This design was run with modified .lib files in place of the original ASAP7 PDK's. Gate delays, capacitances and power were changed (see the excerpt below), so these are not the results of the original ASAP7. The PDK's .lef, .gds and wire RC files are unchanged.

--- src/rtl/ps2_digit_scan_ctrl_if.sv ---
// Byte-input and decoder link for ps2_digit_scan_ctrl.
// master: byte source plus the attached decoder; slave: the scan controller.
interface ps2_digit_scan_ctrl_if;
    logic [7:0] code_in;
    logic       code_valid;
    logic       clear;
    logic [7:0] dec_code;
    logic [6:0] dec_seg;

    modport master (
        output code_in,
        output code_valid,
        output clear,
        input  dec_code,
        output dec_seg
    );

    modport slave (
        input  code_in,
        input  code_valid,
        input  clear,
        output dec_code,
        input  dec_seg
    );
endinterface

--- src/rtl/ps2_digit_scan_ctrl.sv ---
// PS/2 make-code parser, digit buffer and multiplexed 7-segment scan.
// Optional typematic-repeat suppression via `define REPEAT_FILTER_EN.
module ps2_digit_scan_ctrl #(
    parameter int unsigned NUM_DIGITS  = 4,
    parameter int unsigned REFRESH_DIV = 50000
) (
    input  logic                  i_clk,
    input  logic                  i_rst,
    ps2_digit_scan_ctrl_if.slave  bus,
    output logic [6:0]            o_seg,
    output logic [NUM_DIGITS-1:0] o_an,
    output logic [7:0]            o_key_count
);
    localparam int unsigned IDX_W = $clog2(NUM_DIGITS);
    localparam int unsigned CNT_W = $clog2(REFRESH_DIV);

    typedef enum logic [1:0] {
        IDLE,
        BRK,
        EXT,
        EXT_BRK
    } state_t;

    state_t           r_state;
    state_t           w_next;
    logic             w_elig;
    logic             w_brk_done;
    logic             w_accept;
    logic [7:0]       r_buf [NUM_DIGITS];
    logic [IDX_W-1:0] r_digit_idx;
    logic [CNT_W-1:0] r_refresh;
    logic [NUM_DIGITS-1:0] w_an;

    // clear suppresses every parser event, so a byte arriving with it is dropped
    always_comb begin
        w_next     = r_state;
        w_elig     = 1'b0;
        w_brk_done = 1'b0;
        if (bus.code_valid && !bus.clear) begin
            unique case (r_state)
                IDLE: begin
                    if (bus.code_in == 8'hE0) begin
                        w_next = EXT;
                    end else if (bus.code_in == 8'hF0) begin
                        w_next = BRK;
                    end else if (bus.code_in != 8'h00 && !bus.code_in[7]) begin
                        w_elig = 1'b1;
                    end
                end
                BRK: begin
                    w_next     = IDLE;
                    w_brk_done = 1'b1;
                end
                EXT: begin
                    w_next = (bus.code_in == 8'hF0) ? EXT_BRK : IDLE;
                end
                EXT_BRK: begin
                    w_next = IDLE;
                end
                default: w_next = IDLE;
            endcase
        end
    end

    always_ff @(posedge i_clk or posedge i_rst) begin
        if (i_rst) begin
            r_state <= IDLE;
        end else if (bus.clear) begin
            r_state <= IDLE;
        end else begin
            r_state <= w_next;
        end
    end

`ifdef REPEAT_FILTER_EN
    logic [7:0] r_last_make;
    logic       r_held;

    assign w_accept = w_elig && !(r_held && bus.code_in == r_last_make);

    always_ff @(posedge i_clk or posedge i_rst) begin
        if (i_rst) begin
            r_last_make <= '0;
            r_held      <= 1'b0;
        end else if (bus.clear) begin
            r_last_make <= '0;
            r_held      <= 1'b0;
        end else if (w_accept) begin
            r_last_make <= bus.code_in;
            r_held      <= 1'b1;
        end else if (w_brk_done && bus.code_in == r_last_make) begin
            r_held      <= 1'b0;
        end
    end
`else
    assign w_accept = w_elig;
`endif

    always_ff @(posedge i_clk or posedge i_rst) begin
        if (i_rst) begin
            for (int unsigned i = 0; i < NUM_DIGITS; i++) r_buf[i] <= '0;
            o_key_count <= '0;
        end else if (bus.clear) begin
            for (int unsigned i = 0; i < NUM_DIGITS; i++) r_buf[i] <= '0;
            o_key_count <= '0;
        end else if (w_accept) begin
            for (int unsigned i = 1; i < NUM_DIGITS; i++) r_buf[i] <= r_buf[i-1];
            r_buf[0]    <= bus.code_in;
            o_key_count <= o_key_count + 8'd1;
        end
    end

    always_ff @(posedge i_clk or posedge i_rst) begin
        if (i_rst) begin
            r_refresh   <= '0;
            r_digit_idx <= '0;
        end else if (r_refresh == CNT_W'(REFRESH_DIV - 1)) begin
            r_refresh   <= '0;
            r_digit_idx <= (r_digit_idx == IDX_W'(NUM_DIGITS - 1)) ? '0
                                                                   : r_digit_idx + IDX_W'(1);
        end else begin
            r_refresh   <= r_refresh + CNT_W'(1);
        end
    end

    assign bus.dec_code = r_buf[r_digit_idx];

    always_comb begin
        w_an              = '1;
        w_an[r_digit_idx] = 1'b0;
    end

    // seg and an share one register stage so the pins never show a digit/segment skew
    always_ff @(posedge i_clk or posedge i_rst) begin
        if (i_rst) begin
            o_seg <= 7'h7F;
            o_an  <= '1;
        end else begin
            o_seg <= bus.dec_seg;
            o_an  <= w_an;
        end
    end
endmodule
--- src/flat_wrapper.sv ---
// flat-port wrapper written by rule: the top's interface ports become plain ports
module ps2_digit_scan_ctrl_flat 
#(
    parameter int unsigned NUM_DIGITS  = 4,
    parameter int unsigned REFRESH_DIV = 50000
)
  (i_clk, i_rst, o_seg, o_an, o_key_count, bus_code_in, bus_code_valid, bus_clear, bus_dec_code, bus_dec_seg);
  ps2_digit_scan_ctrl_if bus_i ();
  input  logic i_clk;
  input  logic i_rst;
  output logic [6:0] o_seg;
  output logic [NUM_DIGITS-1:0] o_an;
  output logic [7:0] o_key_count;
  input wire logic [$bits(bus_i.code_in)-1:0] bus_code_in;
  input wire logic [$bits(bus_i.code_valid)-1:0] bus_code_valid;
  input wire logic [$bits(bus_i.clear)-1:0] bus_clear;
  output wire logic [$bits(bus_i.dec_code)-1:0] bus_dec_code;
  input wire logic [$bits(bus_i.dec_seg)-1:0] bus_dec_seg;
  assign bus_i.code_in = bus_code_in;
  assign bus_i.code_valid = bus_code_valid;
  assign bus_i.clear = bus_clear;
  assign bus_dec_code = bus_i.dec_code;
  assign bus_i.dec_seg = bus_dec_seg;
  ps2_digit_scan_ctrl #(.NUM_DIGITS(NUM_DIGITS), .REFRESH_DIV(REFRESH_DIV)) u_core (.i_clk(i_clk), .i_rst(i_rst), .bus(bus_i), .o_seg(o_seg), .o_an(o_an), .o_key_count(o_key_count));
endmodule
--- config.mk ---
export PLATFORM = asap7
export DESIGN_NAME = ps2_digit_scan_ctrl_flat
export DESIGN_NICKNAME = d
export VERILOG_FILES = /design/src/rtl/ps2_digit_scan_ctrl_if.sv /design/src/rtl/ps2_digit_scan_ctrl.sv /design/src/flat_wrapper.sv
export SDC_FILE = /design/constraint.sdc
export NUM_CORES = 1
export LEC_CHECK = 0
export BC_NLDM_LIB_FILES = /design/modified/asap7sc7p5t_AO_RVT_FF_nldm_211120.lib /design/modified/asap7sc7p5t_INVBUF_RVT_FF_nldm_220122.lib /design/modified/asap7sc7p5t_OA_RVT_FF_nldm_211120.lib /design/modified/asap7sc7p5t_SIMPLE_RVT_FF_nldm_211120.lib /design/modified/asap7sc7p5t_SEQ_RVT_FF_nldm_220123.lib
export BUFFER_PORTS_ARGS = -buffer_cell BUFx4_ASAP7_75t_R
export CAP_MARGIN = 10
export CORE_UTILIZATION = 40
export CORNER = BC
export CTS_CLUSTER_DIAMETER = 10
export DETAILED_ROUTE_END_ITERATION = 8
export PLACE_DENSITY = 0.64
export SETUP_SLACK_MARGIN = 5.0
export SKIP_LAST_GASP = 1
export SYNTH_ARGS = -nofsm -noshare
export SYNTH_HDL_FRONTEND = slang
export SYNTH_SLANG_ARGS = --single-unit
--- constraint.sdc ---
# times in ps, capacitances in fF
create_clock -name i_clk -period 1043 [get_ports i_clk]
set_clock_uncertainty 5 [all_clocks]
set_input_delay 208.6 -clock i_clk [delete_from_list [all_inputs] [get_ports i_clk]]
set_output_delay 208.6 -clock i_clk [all_outputs]
set_load 5 [all_outputs]
--- asap7_excerpts/config.mk ---
# Excerpt of asap7/config.mk
# The design's config.mk overrides what is set with ?=.
export DONT_USE_CELLS          = *x1p*_ASAP7* *xp*_ASAP7*
export DONT_USE_CELLS          += SDF* ICG*
export MIN_ROUTING_LAYER       ?= M2
export MIN_CLK_ROUTING_LAYER   ?= M4
export MAX_ROUTING_LAYER       ?= M7
--- asap7_excerpts/tech.lef ---
# Excerpt of asap7/lef/asap7_tech_1x_201209.lef
LAYER M1
  TYPE ROUTING ;
  DIRECTION VERTICAL ;
  PITCH 0.036 ;
  WIDTH 0.018 ;
END M1
LAYER M2
  TYPE ROUTING ;
  DIRECTION HORIZONTAL ;
  WIDTH 0.018 ;
  PITCH 0.045 0.036 ;
END M2
LAYER M3
  TYPE ROUTING ;
  DIRECTION VERTICAL ;
  PITCH 0.036 ;
  WIDTH 0.018 ;
END M3
LAYER M4
  TYPE ROUTING ;
  DIRECTION HORIZONTAL ;
  PITCH 0.048 ;
  WIDTH 0.024 ;
END M4
LAYER M5
  TYPE ROUTING ;
  DIRECTION VERTICAL ;
  PITCH 0.048 ;
  WIDTH 0.024 ;
END M5
LAYER M6
  TYPE ROUTING ;
  DIRECTION HORIZONTAL ;
  PITCH 0.064 ;
  WIDTH 0.032 ;
END M6
LAYER M7
  TYPE ROUTING ;
  DIRECTION VERTICAL ;
  PITCH 0.064 ;
  WIDTH 0.032 ;
  TYPE ROUTING ;
  DIRECTION VERTICAL ;
END M7
# Excerpt of asap7/lef/asap7sc7p5t_28_R_1x_220121a.lef
SITE asap7sc7p5t
  CLASS CORE ;
  SIZE 0.054 BY 0.270 ;
END asap7sc7p5t
--- asap7_excerpts/setRC.tcl ---
# Excerpt of asap7/setRC.tcl
# Resistance in kohm and capacitance in fF, per um of wire. Final timing uses extracted values instead.
set_layer_rc -layer M2 -resistance 4.62311E-02 -capacitance 1.84542E-01
set_layer_rc -layer M3 -resistance 3.63251E-02 -capacitance 1.53955E-01
set_layer_rc -layer M4 -resistance 2.03083E-02 -capacitance 1.89434E-01
set_layer_rc -layer M5 -resistance 1.93005E-02 -capacitance 1.71593E-01
set_layer_rc -layer M6 -resistance 1.18619E-02 -capacitance 1.76146E-01
set_layer_rc -layer M7 -resistance 1.25311E-02 -capacitance 1.47030E-01
set_wire_rc -signal -resistance 3.23151E-02 -capacitance 1.73323E-01
set_wire_rc -clock -resistance 5.13971E-02 -capacitance 1.44549E-01
--- asap7_excerpts/modified/cells.lib ---
/* Modified .lib (not the original ASAP7 values) */
/* Excerpt of the modified library that the flow read. Cells: for some kinds of gate, the type with
   the most total area after synthesis (run 1). Some cells of the worst setup path after synthesis
   (run 1) are included. Delay tables are given for some arcs of that path, cut to the rows and
   columns near its slews and loads. Of an arc's conditions, only those that set its delay on the
   path are kept. Further tables are examples, with their first few index points only. Units and
   nominal conditions, the same in each file, are given once. Everything else is left out. */
/* /design/modified/asap7sc7p5t_AO_RVT_FF_nldm_211120.lib (modified) */
library (asap7sc7p5t_AO_RVT_FF_nldm_211120) {
  delay_model : table_lookup;
  capacitive_load_unit (1,ff);
  leakage_power_unit : "1pW";
  time_unit : "1ps";
  voltage_unit : "1V";
  nom_voltage : 0.77;
  lu_table_template (delay_template_7x7_x1) {
    variable_1 : input_net_transition;
    variable_2 : total_output_net_capacitance;
  }
  cell (AO21x1_ASAP7_75t_R) {
    area : 0.08748;
    leakage_power () {
      value : 85.2957;
    }
    pin (Y) {
      direction : output;
      function : "(A1 * A2) + (B)";
      max_capacitance : 46.08;
      timing () {
        related_pin : "A1";
        timing_sense : positive_unate;
        timing_type : combinational;
        cell_rise (delay_template_7x7_x1) {
          index_1 ("5, 10, 20");
          index_2 ("0.72, 1.44");
          values ( \
            "11.8133, 13.9926", \
            "12.6544, 14.8373", \
            "14.0471, 16.2699" \
          );
        }
      }
    }
    pin (A1) {
      direction : input;
      capacitance : 0.706809;
    }
    pin (A2) {
      direction : input;
      capacitance : 0.722957;
    }
    pin (B) {
      direction : input;
      capacitance : 0.723288;
    }
  }
}
/* /design/modified/asap7sc7p5t_INVBUF_RVT_FF_nldm_220122.lib (modified) */
library (asap7sc7p5t_INVBUF_RVT_FF_nldm_211120) {
  lu_table_template (delay_template_7x7_x1) {
    variable_1 : input_net_transition;
    variable_2 : total_output_net_capacitance;
  }
  cell (BUFx2_ASAP7_75t_R) {
    area : 0.0729;
    leakage_power () {
      value : 54.7965;
    }
    pin (Y) {
      direction : output;
      function : "A";
      max_capacitance : 92.16;
    }
    pin (A) {
      direction : input;
      capacitance : 0.605894;
    }
  }
  cell (BUFx3_ASAP7_75t_R) {
    area : 0.08748;
    pin (Y) {
      direction : output;
      function : "A";
      max_capacitance : 92.16;
      timing () {
        related_pin : "A";
        timing_sense : positive_unate;
        timing_type : combinational;
        cell_fall (delay_template_7x7_x1) {
          index_1 ("20, 40, 80");
          index_2 ("5.76, 11.52, 23.04");
          values ( \
            "25.4352, 31.2101, 42.1092", \
            "31.2343, 37.1228, 48.0737", \
            "39.354, 45.3806, 56.4157" \
          );
        }
      }
    }
    pin (A) {
      direction : input;
      capacitance : 0.728189;
    }
  }
  cell (INVx1_ASAP7_75t_R) {
    area : 0.04374;
    leakage_power () {
      value : 25.1145;
    }
    pin (Y) {
      direction : output;
      function : "!A";
      max_capacitance : 46.08;
      timing () {
        related_pin : "A";
        timing_sense : negative_unate;
        timing_type : combinational;
        cell_rise (delay_template_7x7_x1) {
          index_1 ("5, 10, 20");
          index_2 ("0.72, 1.44, 2.88");
          values ( \
            "9.0091, 12.4347, 19.1425", \
            "11.5729, 15.3517, 22.0294", \
            "15.2011, 20.2206, 28.13" \
          );
        }
      }
    }
    pin (A) {
      direction : input;
      capacitance : 0.977714;
    }
  }
}
/* /design/modified/asap7sc7p5t_OA_RVT_FF_nldm_211120.lib (modified) */
library (asap7sc7p5t_OA_RVT_FF_nldm_211120) {
  lu_table_template (delay_template_7x7_x1) {
    variable_1 : input_net_transition;
    variable_2 : total_output_net_capacitance;
  }
  power_lut_template (power_template_7x7_x1) {
    variable_1 : input_transition_time;
    variable_2 : total_output_net_capacitance;
  }
  cell (OA211x2_ASAP7_75t_R) {
    area : 0.11664;
    leakage_power () {
      value : 58.2311;
    }
    pin (Y) {
      direction : output;
      function : "(A1 * B * C) + (A2 * B * C)";
      max_capacitance : 92.16;
      timing () {
        related_pin : "B";
        timing_sense : positive_unate;
        timing_type : combinational;
        when : "(A1 * !A2 * C)";
        cell_rise (delay_template_7x7_x1) {
          index_1 ("20, 40");
          index_2 ("1.44, 2.88");
          values ( \
            "23.1398, 26.0131", \
            "26.4805, 29.3783" \
          );
        }
      }
      internal_power () {
        related_pin : "C";
        when : "(!A1 * A2 * B)";
        rise_power (power_template_7x7_x1) {
          index_1 ("5, 10, 20");
          index_2 ("1.44, 2.88");
          values ( \
            "0.237034, 0.24323", \
            "0.234835, 0.240822", \
            "0.232107, 0.237165" \
          );
        }
      }
    }
    pin (A1) {
      direction : input;
      capacitance : 0.573636;
    }
    pin (A2) {
      direction : input;
      capacitance : 0.604644;
    }
    pin (B) {
      direction : input;
      capacitance : 0.463238;
    }
    pin (C) {
      direction : input;
      capacitance : 0.474097;
    }
  }
}
/* /design/modified/asap7sc7p5t_SIMPLE_RVT_FF_nldm_211120.lib (modified) */
library (asap7sc7p5t_SIMPLE_RVT_FF_nldm_250407) {
  lu_table_template (delay_template_7x7) {
    variable_1 : input_net_transition;
    variable_2 : total_output_net_capacitance;
  }
  power_lut_template (power_template_7x7) {
    variable_1 : input_transition_time;
    variable_2 : total_output_net_capacitance;
  }
  cell (AND3x1_ASAP7_75t_R) {
    area : 0.08748;
    cell_leakage_power : 56.7444;
    leakage_power () {
      value : 56.7444;
    }
    pin (Y) {
      direction : output;
      function : "(A * B * C)";
      max_capacitance : 46.08;
      timing () {
        related_pin : "A";
        timing_sense : positive_unate;
        timing_type : combinational;
        cell_rise (delay_template_7x7) {
          index_1 ("5, 10");
          index_2 ("0.72, 1.44");
          values ( \
            "16.3551, 19.0132", \
            "17.659, 20.3023" \
          );
        }
      }
    }
    pin (A) {
      direction : input;
      capacitance : 0.738254;
    }
    pin (B) {
      direction : input;
      capacitance : 0.692065;
    }
    pin (C) {
      direction : input;
      capacitance : 0.729321;
    }
  }
  cell (NAND2x1_ASAP7_75t_R) {
    area : 0.08748;
    cell_leakage_power : 56.2276;
    leakage_power () {
      value : 56.2276;
    }
    pin (Y) {
      direction : output;
      function : "(!A) + (!B)";
      max_capacitance : 46.08;
      timing () {
        related_pin : "B";
        timing_sense : negative_unate;
        timing_type : combinational;
        cell_rise (delay_template_7x7) {
          index_1 ("20, 40, 80");
          index_2 ("0.72, 1.44");
          values ( \
            "17.3799, 22.2132", \
            "23.0604, 29.3927", \
            "31.5718, 39.9097" \
          );
        }
      }
      internal_power () {
        related_pin : "B";
        rise_power (power_template_7x7) {
          index_1 ("5, 10");
          index_2 ("0.72, 1.44");
          values ( \
            "0.31856, 0.348289", \
            "0.290546, 0.316339" \
          );
        }
      }
    }
    pin (A) {
      direction : input;
      capacitance : 1.28399;
    }
    pin (B) {
      direction : input;
      capacitance : 1.28585;
    }
  }
  cell (NOR2x1_ASAP7_75t_R) {
    area : 0.08748;
    cell_leakage_power : 36.6983;
    leakage_power () {
      value : 36.6983;
    }
    pin (Y) {
      direction : output;
      function : "(!A * !B)";
      max_capacitance : 46.08;
    }
    pin (A) {
      direction : input;
      capacitance : 1.06765;
    }
    pin (B) {
      direction : input;
      capacitance : 1.08211;
    }
  }
  cell (NOR2x2_ASAP7_75t_R) {
    area : 0.1458;
    pin (Y) {
      direction : output;
      function : "(!A * !B)";
      max_capacitance : 92.16;
      timing () {
        related_pin : "A";
        timing_sense : negative_unate;
        timing_type : combinational;
        cell_rise (delay_template_7x7) {
          index_1 ("10, 20, 40");
          index_2 ("1.44, 2.88, 5.76");
          values ( \
            "14.4567, 18.0482, 24.8665", \
            "17.2501, 21.5462, 29.113", \
            "20.999, 26.2802, 35.3365" \
          );
        }
      }
    }
    pin (A) {
      direction : input;
      capacitance : 2.06614;
    }
    pin (B) {
      direction : input;
      capacitance : 2.18205;
    }
  }
  cell (OR2x2_ASAP7_75t_R) {
    area : 0.08748;
    cell_leakage_power : 97.1871;
    leakage_power () {
      value : 97.1871;
    }
    pin (Y) {
      direction : output;
      function : "(A) + (B)";
      max_capacitance : 92.16;
    }
    pin (A) {
      direction : input;
      capacitance : 0.769319;
    }
    pin (B) {
      direction : input;
      capacitance : 0.766536;
    }
  }
  cell (OR4x1_ASAP7_75t_R) {
    area : 0.10206;
    pin (Y) {
      direction : output;
      function : "(A) + (B) + (C) + (D)";
      max_capacitance : 46.08;
      timing () {
        related_pin : "D";
        timing_sense : positive_unate;
        timing_type : combinational;
        cell_fall (delay_template_7x7) {
          index_1 ("5, 10");
          index_2 ("2.88, 5.76, 11.52");
          values ( \
            "45.6257, 56.5603, 76.043", \
            "46.713, 57.6466, 77.1285" \
          );
        }
      }
    }
    pin (A) {
      direction : input;
      capacitance : 0.880286;
    }
    pin (B) {
      direction : input;
      capacitance : 0.822284;
    }
    pin (C) {
      direction : input;
      capacitance : 0.820528;
    }
    pin (D) {
      direction : input;
      capacitance : 0.844794;
    }
  }
  cell (TIEHIx1_ASAP7_75t_R) {
    area : 0.04374;
    cell_leakage_power : 0.56215;
    leakage_power () {
      value : 0.56215;
    }
    pin (H) {
      direction : output;
      function : "1";
    }
  }
  cell (XOR2x2_ASAP7_75t_R) {
    area : 0.16038;
    cell_leakage_power : 156.143;
    leakage_power () {
      value : 156.143;
    }
    pin (Y) {
      direction : output;
      function : "(A * !B) + (!A * B)";
      max_capacitance : 92.16;
      timing () {
        related_pin : "A";
        timing_sense : non_unate;
        timing_type : combinational;
        cell_rise (delay_template_7x7) {
          index_1 ("5, 10");
          index_2 ("1.44, 2.88");
          values ( \
            "22.5321, 25.0538", \
            "23.9633, 26.4891" \
          );
        }
      }
    }
    pin (A) {
      direction : input;
      capacitance : 1.19499;
    }
    pin (B) {
      direction : input;
      capacitance : 1.29809;
    }
  }
}
/* /design/modified/asap7sc7p5t_SEQ_RVT_FF_nldm_220123.lib (modified) */
library (asap7sc7p5t_SEQ_RVT_FF_nldm_220123) {
  lu_table_template (delay_template_7x7) {
    variable_1 : input_net_transition;
    variable_2 : total_output_net_capacitance;
  }
  power_lut_template (passive_power_template_7x1) {
    variable_1 : input_transition_time;
  }
  cell (DFFASRHQNx1_ASAP7_75t_R) {
    area : 0.37908;
    leakage_power () {
      value : 108.682;
    }
    pin (QN) {
      direction : output;
      function : "IQN";
      max_capacitance : 46.08;
      timing () {
        related_pin : "CLK";
        timing_sense : non_unate;
        timing_type : rising_edge;
        cell_rise (delay_template_7x7) {
          index_1 ("5, 10, 20");
          index_2 ("0.72, 1.44, 2.88");
          values ( \
            "45.8104, 50.19, 57.4187", \
            "47.6892, 52.0812, 59.3134", \
            "51.0468, 55.4394, 62.671" \
          );
        }
      }
    }
    pin (CLK) {
      direction : input;
      capacitance : 0.598751;
      internal_power () {
        when : "(!D * !RESETN * !SETN * !QN)";
        rise_power (passive_power_template_7x1) {
          index_1 ("5, 10");
          values ( \
            "0.41478, 0.408778" \
          );
        }
      }
    }
    pin (D) {
      direction : input;
      capacitance : 0.741881;
    }
    pin (RESETN) {
      direction : input;
      capacitance : 0.955462;
    }
    pin (SETN) {
      direction : input;
      capacitance : 1.38571;
    }
    ff (IQN,IQNN) {
      clear : "!SETN";
      clocked_on : "CLK";
      next_state : "!D";
      preset : "!RESETN";
    }
  }
}
Results with the modified .lib:
# --- Use of the excerpt's cells after synthesis (run 1) ---
synth_cells_by_type:
  columns: ["lib_cell", "n", "total_area_um2"]
  rows:
  - ["DFFASRHQNx1", 71, 26.915]
  - ["OA211x2", 39, 4.549]
  - ["NAND2x1", 44, 3.849]
  - ["INVx1", 59, 2.581]
  - ["AO21x1", 16, 1.400]
  - ["OR2x2", 13, 1.137]
  - ["OR4x1", 11, 1.123]
  - ["XOR2x2", 7, 1.123]
  - ["BUFx2", 11, 0.802]
  - ["AND3x1", 9, 0.787]
  - ["NOR2x1", 5, 0.437]
  - ["BUFx3", 4, 0.350]
  - ["NOR2x2", 2, 0.292]
  - ["TIEHIx1", 1, 0.044]
  - ["other types (12)", 45, 5.132]
  - ["total", 337, 50.520]

# --- Worst setup path after synthesis (run 1), arc by arc ---
# No wires, ideal clock.
synth_launch:
  path_kind: "input to register"
  input_arrival_ps: 208.6
synth_path_arcs:
  columns: ["lib_cell", "arc", "edge_in_out", "input_slew_ps", "fanout", "output_load_fF", "arc_delay_ps"]
  rows:
  - ["OR4x1", "D->Y", "fall->fall", 0.0, 3, 3.81, 48.1]
  - ["NOR2x2", "A->Y", "fall->rise", 34.7, 3, 3.75, 27.6]
  - ["NOR2x2", "B->Y", "rise->fall", 34.4, 5, 4.32, 29.4]
  - ["BUFx3", "A->Y", "fall->fall", 36.7, 10, 12.86, 37.4]
  - ["NAND2x1", "B->Y", "fall->rise", 29.7, 1, 0.46, 18.1]
  - ["OA211x2", "B->Y", "rise->rise", 26.4, 1, 0.74, 22.8]
synth_capture:
  t_arrival_ps: 392.1
  required_time_ps: 1019.6
  path_slack_ps: 627.5

Results with the modified .lib:
==> results of run 1 <==
==> worst reg2reg max path, delay by kind of cell (launching register included) <==
kind,cells,stage delay (ps)
buffers and inverters,1,163
DFF,1,154
and+or+nand+nor,1,56
==> state kept, by name (all words and copies together) (netlist names) <==
name,count
u_core.o_key_count,8
u_core.r_refresh,16
u_core.r_state,2
u_core.r_buf,32
u_core.o_an,4
u_core.r_digit_idx,2
u_core.o_seg,7
==> power by group through the flow <==
| stage | clock network (mW) | logic, mW | registers (mW) |
|---|---|---|---|
| after global placement | 0 | 0.0310 | 0.0930 |
| after detailed placement | 0 | 0.0313 | 0.0930 |
| final | 0.0786 | 0.0313 | 0.0904 |
| after floorplan | 0 | 0.0223 | 0.0929 |
| after CTS | 0.0794 | 0.0313 | 0.0904 |
| after global routing | 0.0822 | 0.0327 | 0.0906 |
==> layer usage <==
metal  GRT usage  wire length, µm  vias to the layer above
M2        0.1499              365                     1865
M3        0.1166              404                      166
M1             -                -                     1258
M4       0.02091               73                       19
M5       0.02354               19                        0
M6             0                0                        0
M7             0                0                        -
==> layout make-up <==
class / instances / area [µm²] / area share
repair buffers: 48 / 4.855 / 0.07984
flip-flops and latches: 71 / 26.91 / 0.4426
clock buffers: 12 / 1.137 / 0.01870
clock inverters: 2 / 0.1166 / 0.001918
multi-input cells: 190 / 19.68 / 0.3237
well taps: 82 / 2.391 / 0.03932
inverters: 59 / 2.610 / 0.04292
tie cells: 71 / 3.106 / 0.05107
==> cell usage in the layout (no fill, tap or decap), drive strengths merged, types with 9 or more instances in the layout <==
cell | Yosys | routed
OR2 | 13 | 13
INV | 59 | 61
BUF | 16 | 60
OR4 | 12 | 12
TIEHI | 1 | 71
OAI21 | 12 | 12
NAND2 | 45 | 45
OA211 | 39 | 39
AO21 | 16 | 16
AND3 | 9 | 9
DFFASRHQN | 71 | 71
==> metrics by stage <==
stage,instance area (µm²),total power [mW]
6_report,60.81,0.2003
5_1_grt,60.81,0.2056
4_1_cts,60.81,0.2012
2_1_floorplan,53.58,0.1152
3_5_place_dp,59.56,0.1243
3_3_place_gp,59.56,0.1241
==> path summary, 6_finish.rpt <==
check	cells after the start	slack, ps	start	end
worst max-delay path	4	383	u_core.r_digit_idx[0]	bus_dec_code[4]
worst min-delay path	0	50	u_core.r_refresh[0]	u_core.r_refresh[0]
worst max register to register	2	647	u_core.r_digit_idx[0]	u_core.o_an[1]
worst min register to register	0	50	u_core.r_refresh[0]	u_core.r_refresh[0]
max in group asynchronous	3	721	i_rst	u_core.o_seg[2]
min in group asynchronous	2	167	i_rst	u_core.r_refresh[13]
==> cell families after synthesis <==
logic type | count (synthesis) | share of synthesized area
xor gates and xnor gates | 13 | 0.04127
and+or+nand+nor | 105 | 0.1919
DFF | 71 | 0.5328
AOI/OAI and AO/OA | 72 | 0.1564
buffers and inverters | 75 | 0.07677
other | 1 | 0.0008658
==> flow_metrics.tcl, run 1 <==
set metrics [dict create \
    io_pins 46 \
    fin_util 0.4915 \
    clkPwrFrac 0.392 \
    fin_setup_tns_ps 0 \
    drtIter0Drc 109 \
    synth.top_cells.by_area "DFFASRHQNx1 53%, OA211x2 9.0%, NAND2x1 7.6%" \
    syn_avg_cell_area_um2 0.1499 \
    yosys_warnings 1 \
    grt_pass1_wl_um 1454 \
    grt_max_degree 59 \
    viasPerCell 6.183 \
    route.vias.total 3308 \
    fin_ws_ps 382.5 \
    clock_latency_ps 57 \
    wire_per_inst_um 1.613 \
    crit_fanout 29 \
    dp_slack_ps 447.7 \
    rows 41 \
    nNetsFinal 469 \
    dr.pass1.iters 4 \
    end_kind "output pin" \
    fill_cells 655 \
    period_needed_ps 660.5 \
    netSwitchingPower_uw 57.33 \
    finalHoldViolCount 0 \
    place_hpwl_um 588.2 \
    wl_um 863 \
    period_share 0.6332 \
    fp.dieW_um 13.24 \
    synthTopCellsByCount "71 x DFFASRHQNx1, 59 x INVx1, 44 x NAND2x1, 39 x OA211x2, 16 x AO21x1" \
    power.density_mw_per_mm2 3293 \
    antenna_cells 0 \
    drive_gt1_frac 0.3091 \
    status "completed" \
    grt_pass1_vias 3176 \
    synth_area_leader_cell "DFFASRHQNx1" \
    yosysMostFrequentCell "DFFASRHQNx1" \
    power_leakage_nw 20.52 \
    cp_num_buf_inv 2 \
    cts_tree "built" \
    die_h_um 13.24 \
    cts_sinks 71 \
    max_freq_mhz 1514 \
    cp.required_ps 829 \
    ys_types 26 \
    synth_top_area_frac 0.5328 \
    ys_seq_elements 71 \
    fp.coreArea_um2 123.7 \
    numCtsBuffers 9 \
    power_frac_seq 0.451 \
    cp.arrival_ps 447 \
    peakVddDrop_mv 1.509 \
    synth-main-ff-cell "DFFASRHQNx1" \
    dp.cells 521 \
    comb_power_share 0.156 \
    hp-class "reg2reg" \
    cpPeakStageDelay_ps 155 \
    cts_max_level 3 \
    ctsHoldBuffers 0 \
    internal-power_uw 142.9 \
    clockBufferDepth 2 \
    hold_slack_ps 49.71 \
    path_cells "INVx1, OAI21x1, AO21x1, BUFx4" \
    io_buffers 45 \
    grt_usage 0.06272 \
    overflow 0 \
    cts.repair.resized 0 \
    cts-root-buf "BUFx4" \
    ys_seq_area_frac 0.5328 \
    cp_top_family "buffers and inverters" \
    final_cells 535 \
    postRouteAntennaNets 0 \
    layout-area-overhead-vs-synth_pct 20.37 \
    async_flop_share 1.000 \
    clk_pin_slew_ps 20 \
    worstMarginPinSlew_ps 248.5 \
    cp-start-kind "register" \
    drv_cap 0 \
    drc 0 \
    post-cts-setup-buffer-count 0 \
    synthCells 337 \
    drv_slew 0 \
    gp_congestion 0.5069 \
    dieArea_um2 175.2 \
    start_util 0.4083 \
    cp_slowest_cell "INVx1" \
    switching_share 0.2863 \
    maxSlewHeadroom 0.2234 \
    rsz0062_at_grt "no" \
    syn_area_um2 50.52 \
    path_class "reg2out" \
    finalSetupViolations 0 \
]
(Power assumes the default switching activity.)
==> run 2, diff against run 1 <==
==> constraint.sdc (replaced) <==
# times in ps, capacitances in fF
create_clock -name i_clk -period 660 [get_ports i_clk]
set_clock_uncertainty 5 [all_clocks]
set_input_delay 132 -clock i_clk [delete_from_list [all_inputs] [get_ports i_clk]]
set_output_delay 132 -clock i_clk [all_outputs]
set_load 5 [all_outputs]
Results with the modified .lib:
==> run 2 against run 1 <==
Largest power group is now the clock network. Clock power rose by 130%. Critical path type unchanged. Utilization rose by 0.62 points. Hold slack lost 0.30 ps. Sequential power increased by 58%. Die area is the same. Sequential share of layout area down 0.56 points. Global-route usage increased by 0.10 points. Critical path depth stayed put. Largest cell class unchanged. First-iteration DRC count is 45% lower. Final cell count is 0.56% higher.
==> flow_metrics.tcl, run 2 (synthesis gave the netlist of run 1 again) <==
set metrics [dict create \
    status "completed" \
    power_leakage_nw 21.10 \
    viasPerCell 6.080 \
    top_register "u_core.r_buf" \
    cp.required_ps 523 \
    grt_pass1_vias 3096 \
    ctsHoldBuffers 0 \
    drv_slew 0 \
    gp_congestion 0.5052 \
    worstSetupStartpoint "u_core.r_digit_idx[1]" \
    path_class "reg2out" \
    fp.coreArea_um2 123.7 \
    rr_startpoint "u_core.r_state[1]" \
    grt_usage 0.06375 \
    dr.pass1.iters 4 \
    nNetsFinal 470 \
    finalSetupViolations 0 \
    clock_latency_ps 59 \
    drc 0 \
    place_hpwl_um 595.6 \
    netSwitchingPower_uw 104.0 \
    largest_register_ffs 32 \
    cts.repair.resized 0 \
    switching_share 0.2815 \
    dp.cells 522 \
    cp.arrival_ps 345 \
    start_util 0.4083 \
    cp_num_buf_inv 2 \
    io_pins 46 \
    cp_top_family "buffers and inverters" \
    power.density_mw_per_mm2 5998 \
    internal-power_uw 265.4 \
    comb_power_share 0.134 \
    fill_cells 637 \
    dieArea_um2 175.2 \
    rows 41 \
    maxSlewHeadroom 0.4285 \
    clockBufferDepth 2 \
    route.vias.total 3271 \
    power_frac_seq 0.386 \
    cp_slowest_cell "DFFASRHQNx1" \
    io_buffers 45 \
    final_cells 538 \
    crit_fanout 13 \
    die_h_um 13.24 \
    path_cells "INVx1, OA211x2, AO21x1, BUFx4" \
    period_needed_ps 481.8 \
    peakVddDrop_mv 4.948 \
    numCtsBuffers 9 \
    period_share 0.7299 \
    max_freq_mhz 2076 \
    wire_per_inst_um 1.606 \
    min-delay-start "u_core.r_refresh[0]" \
    fin_setup_tns_ps 0 \
    grt_pass1_wl_um 1450 \
    cts_sinks 71 \
    cpPeakStageDelay_ps 103 \
    clk_pin_slew_ps 24 \
    fp.dieW_um 13.24 \
    layout-area-overhead-vs-synth_pct 21.90 \
    drv_cap 0 \
    drive_gt1_frac 0.3136 \
    antenna_cells 0 \
    end_kind "output pin" \
    seq_area_um2 26.91 \
    worstMarginPinSlew_ps 182.9 \
    hp-class "reg2reg" \
    postRouteAntennaNets 0 \
    cts_tree "built" \
    drtIter0Drc 60 \
    finalHoldViolCount 0 \
    overflow 0 \
    clkPwrFrac 0.479 \
    layout_common_cells "71 x DFFASRHQNx1, 71 x TIEHIx1, 58 x INVx1" \
    cts_max_level 3 \
    cp-start-kind "register" \
    wl_um 864 \
    reg_top3 "u_core.r_buf x32, u_core.r_refresh x16, u_core.o_key_count x8" \
    grt_max_degree 51 \
    cts-root-buf "BUFx4" \
    rsz0062_at_grt "no" \
    post-cts-setup-buffer-count 0 \
    multiInputGateArea_um2 19.68 \
]
[run 2: changes by cell type in the layout (fill, tap and decap cells not counted), sizes merged]
cell	delta
INV	+3
[run 2: layout make-up]
| type | instances | area share |
|---|---|---|
| Clock buffer | 11 | 0.02533 |
| Clock inverter | 5 | 0.006155 |
| Inverter | 59 | 0.04238 |
| Multi-Input combinational cell | 190 | 0.3196 |
| Sequential cell | 71 | 0.4370 |
| Tap cell | 82 | 0.03883 |
| Tie cell | 71 | 0.05043 |
| Timing Repair Buffer | 49 | 0.08026 |
[run 2: power by group through the flow]
stage	clock (mW)	combinational, mW	sequential, mW
finish	0.177	0.0496	0.143
CTS	0.179	0.0495	0.143
floorplan	0	0.0352	0.147
global placement	0	0.0491	0.147
global route	0.184	0.0517	0.143
detailed placement	0	0.0495	0.147
[run 2: per-stage QoR]
stage                     setup slack (ps)  cell area [µm²]  total power [mW]  utilization  hold WS, ps
after floorplan                      93.86            53.58            0.1820            -        46.47
after global placement               229.9            59.65            0.1960       0.4820        48.98
after detailed placement             227.5            59.65            0.1964       0.4820        49.71
after CTS                            173.6            61.59            0.3714       0.4977        49.51
after global routing                 158.8            61.59            0.3793       0.4977        51.01
final                                178.2            61.59            0.3694       0.4977        49.41
[run 2: final timing paths]
path / to / slack (ps) / depth (start not counted)
setup / recovery: bus_dec_code[7] / 178 / 4
hold / removal: u_core.r_refresh[0] / 49 / 0
setup reg to reg: u_core.r_buf[17] / 313 / 6
hold reg to reg: u_core.r_refresh[0] / 49 / 0
max in group asynchronous: u_core.o_seg[5] / 398 / 3
min in group asynchronous: u_core.r_refresh[13] / 95 / 2
[run 2: metal layers]
layer,share of wire,wire (µm),GRT usage,up-vias
M3,0.47,405,0.1180,143
M4,0.069,60,0.02159,23
M1,-,-,-,1262
M6,0,0,0,0
M2,0.43,373,0.1505,1843
M7,0,0,0,-
M5,0.029,25,0.02634,0
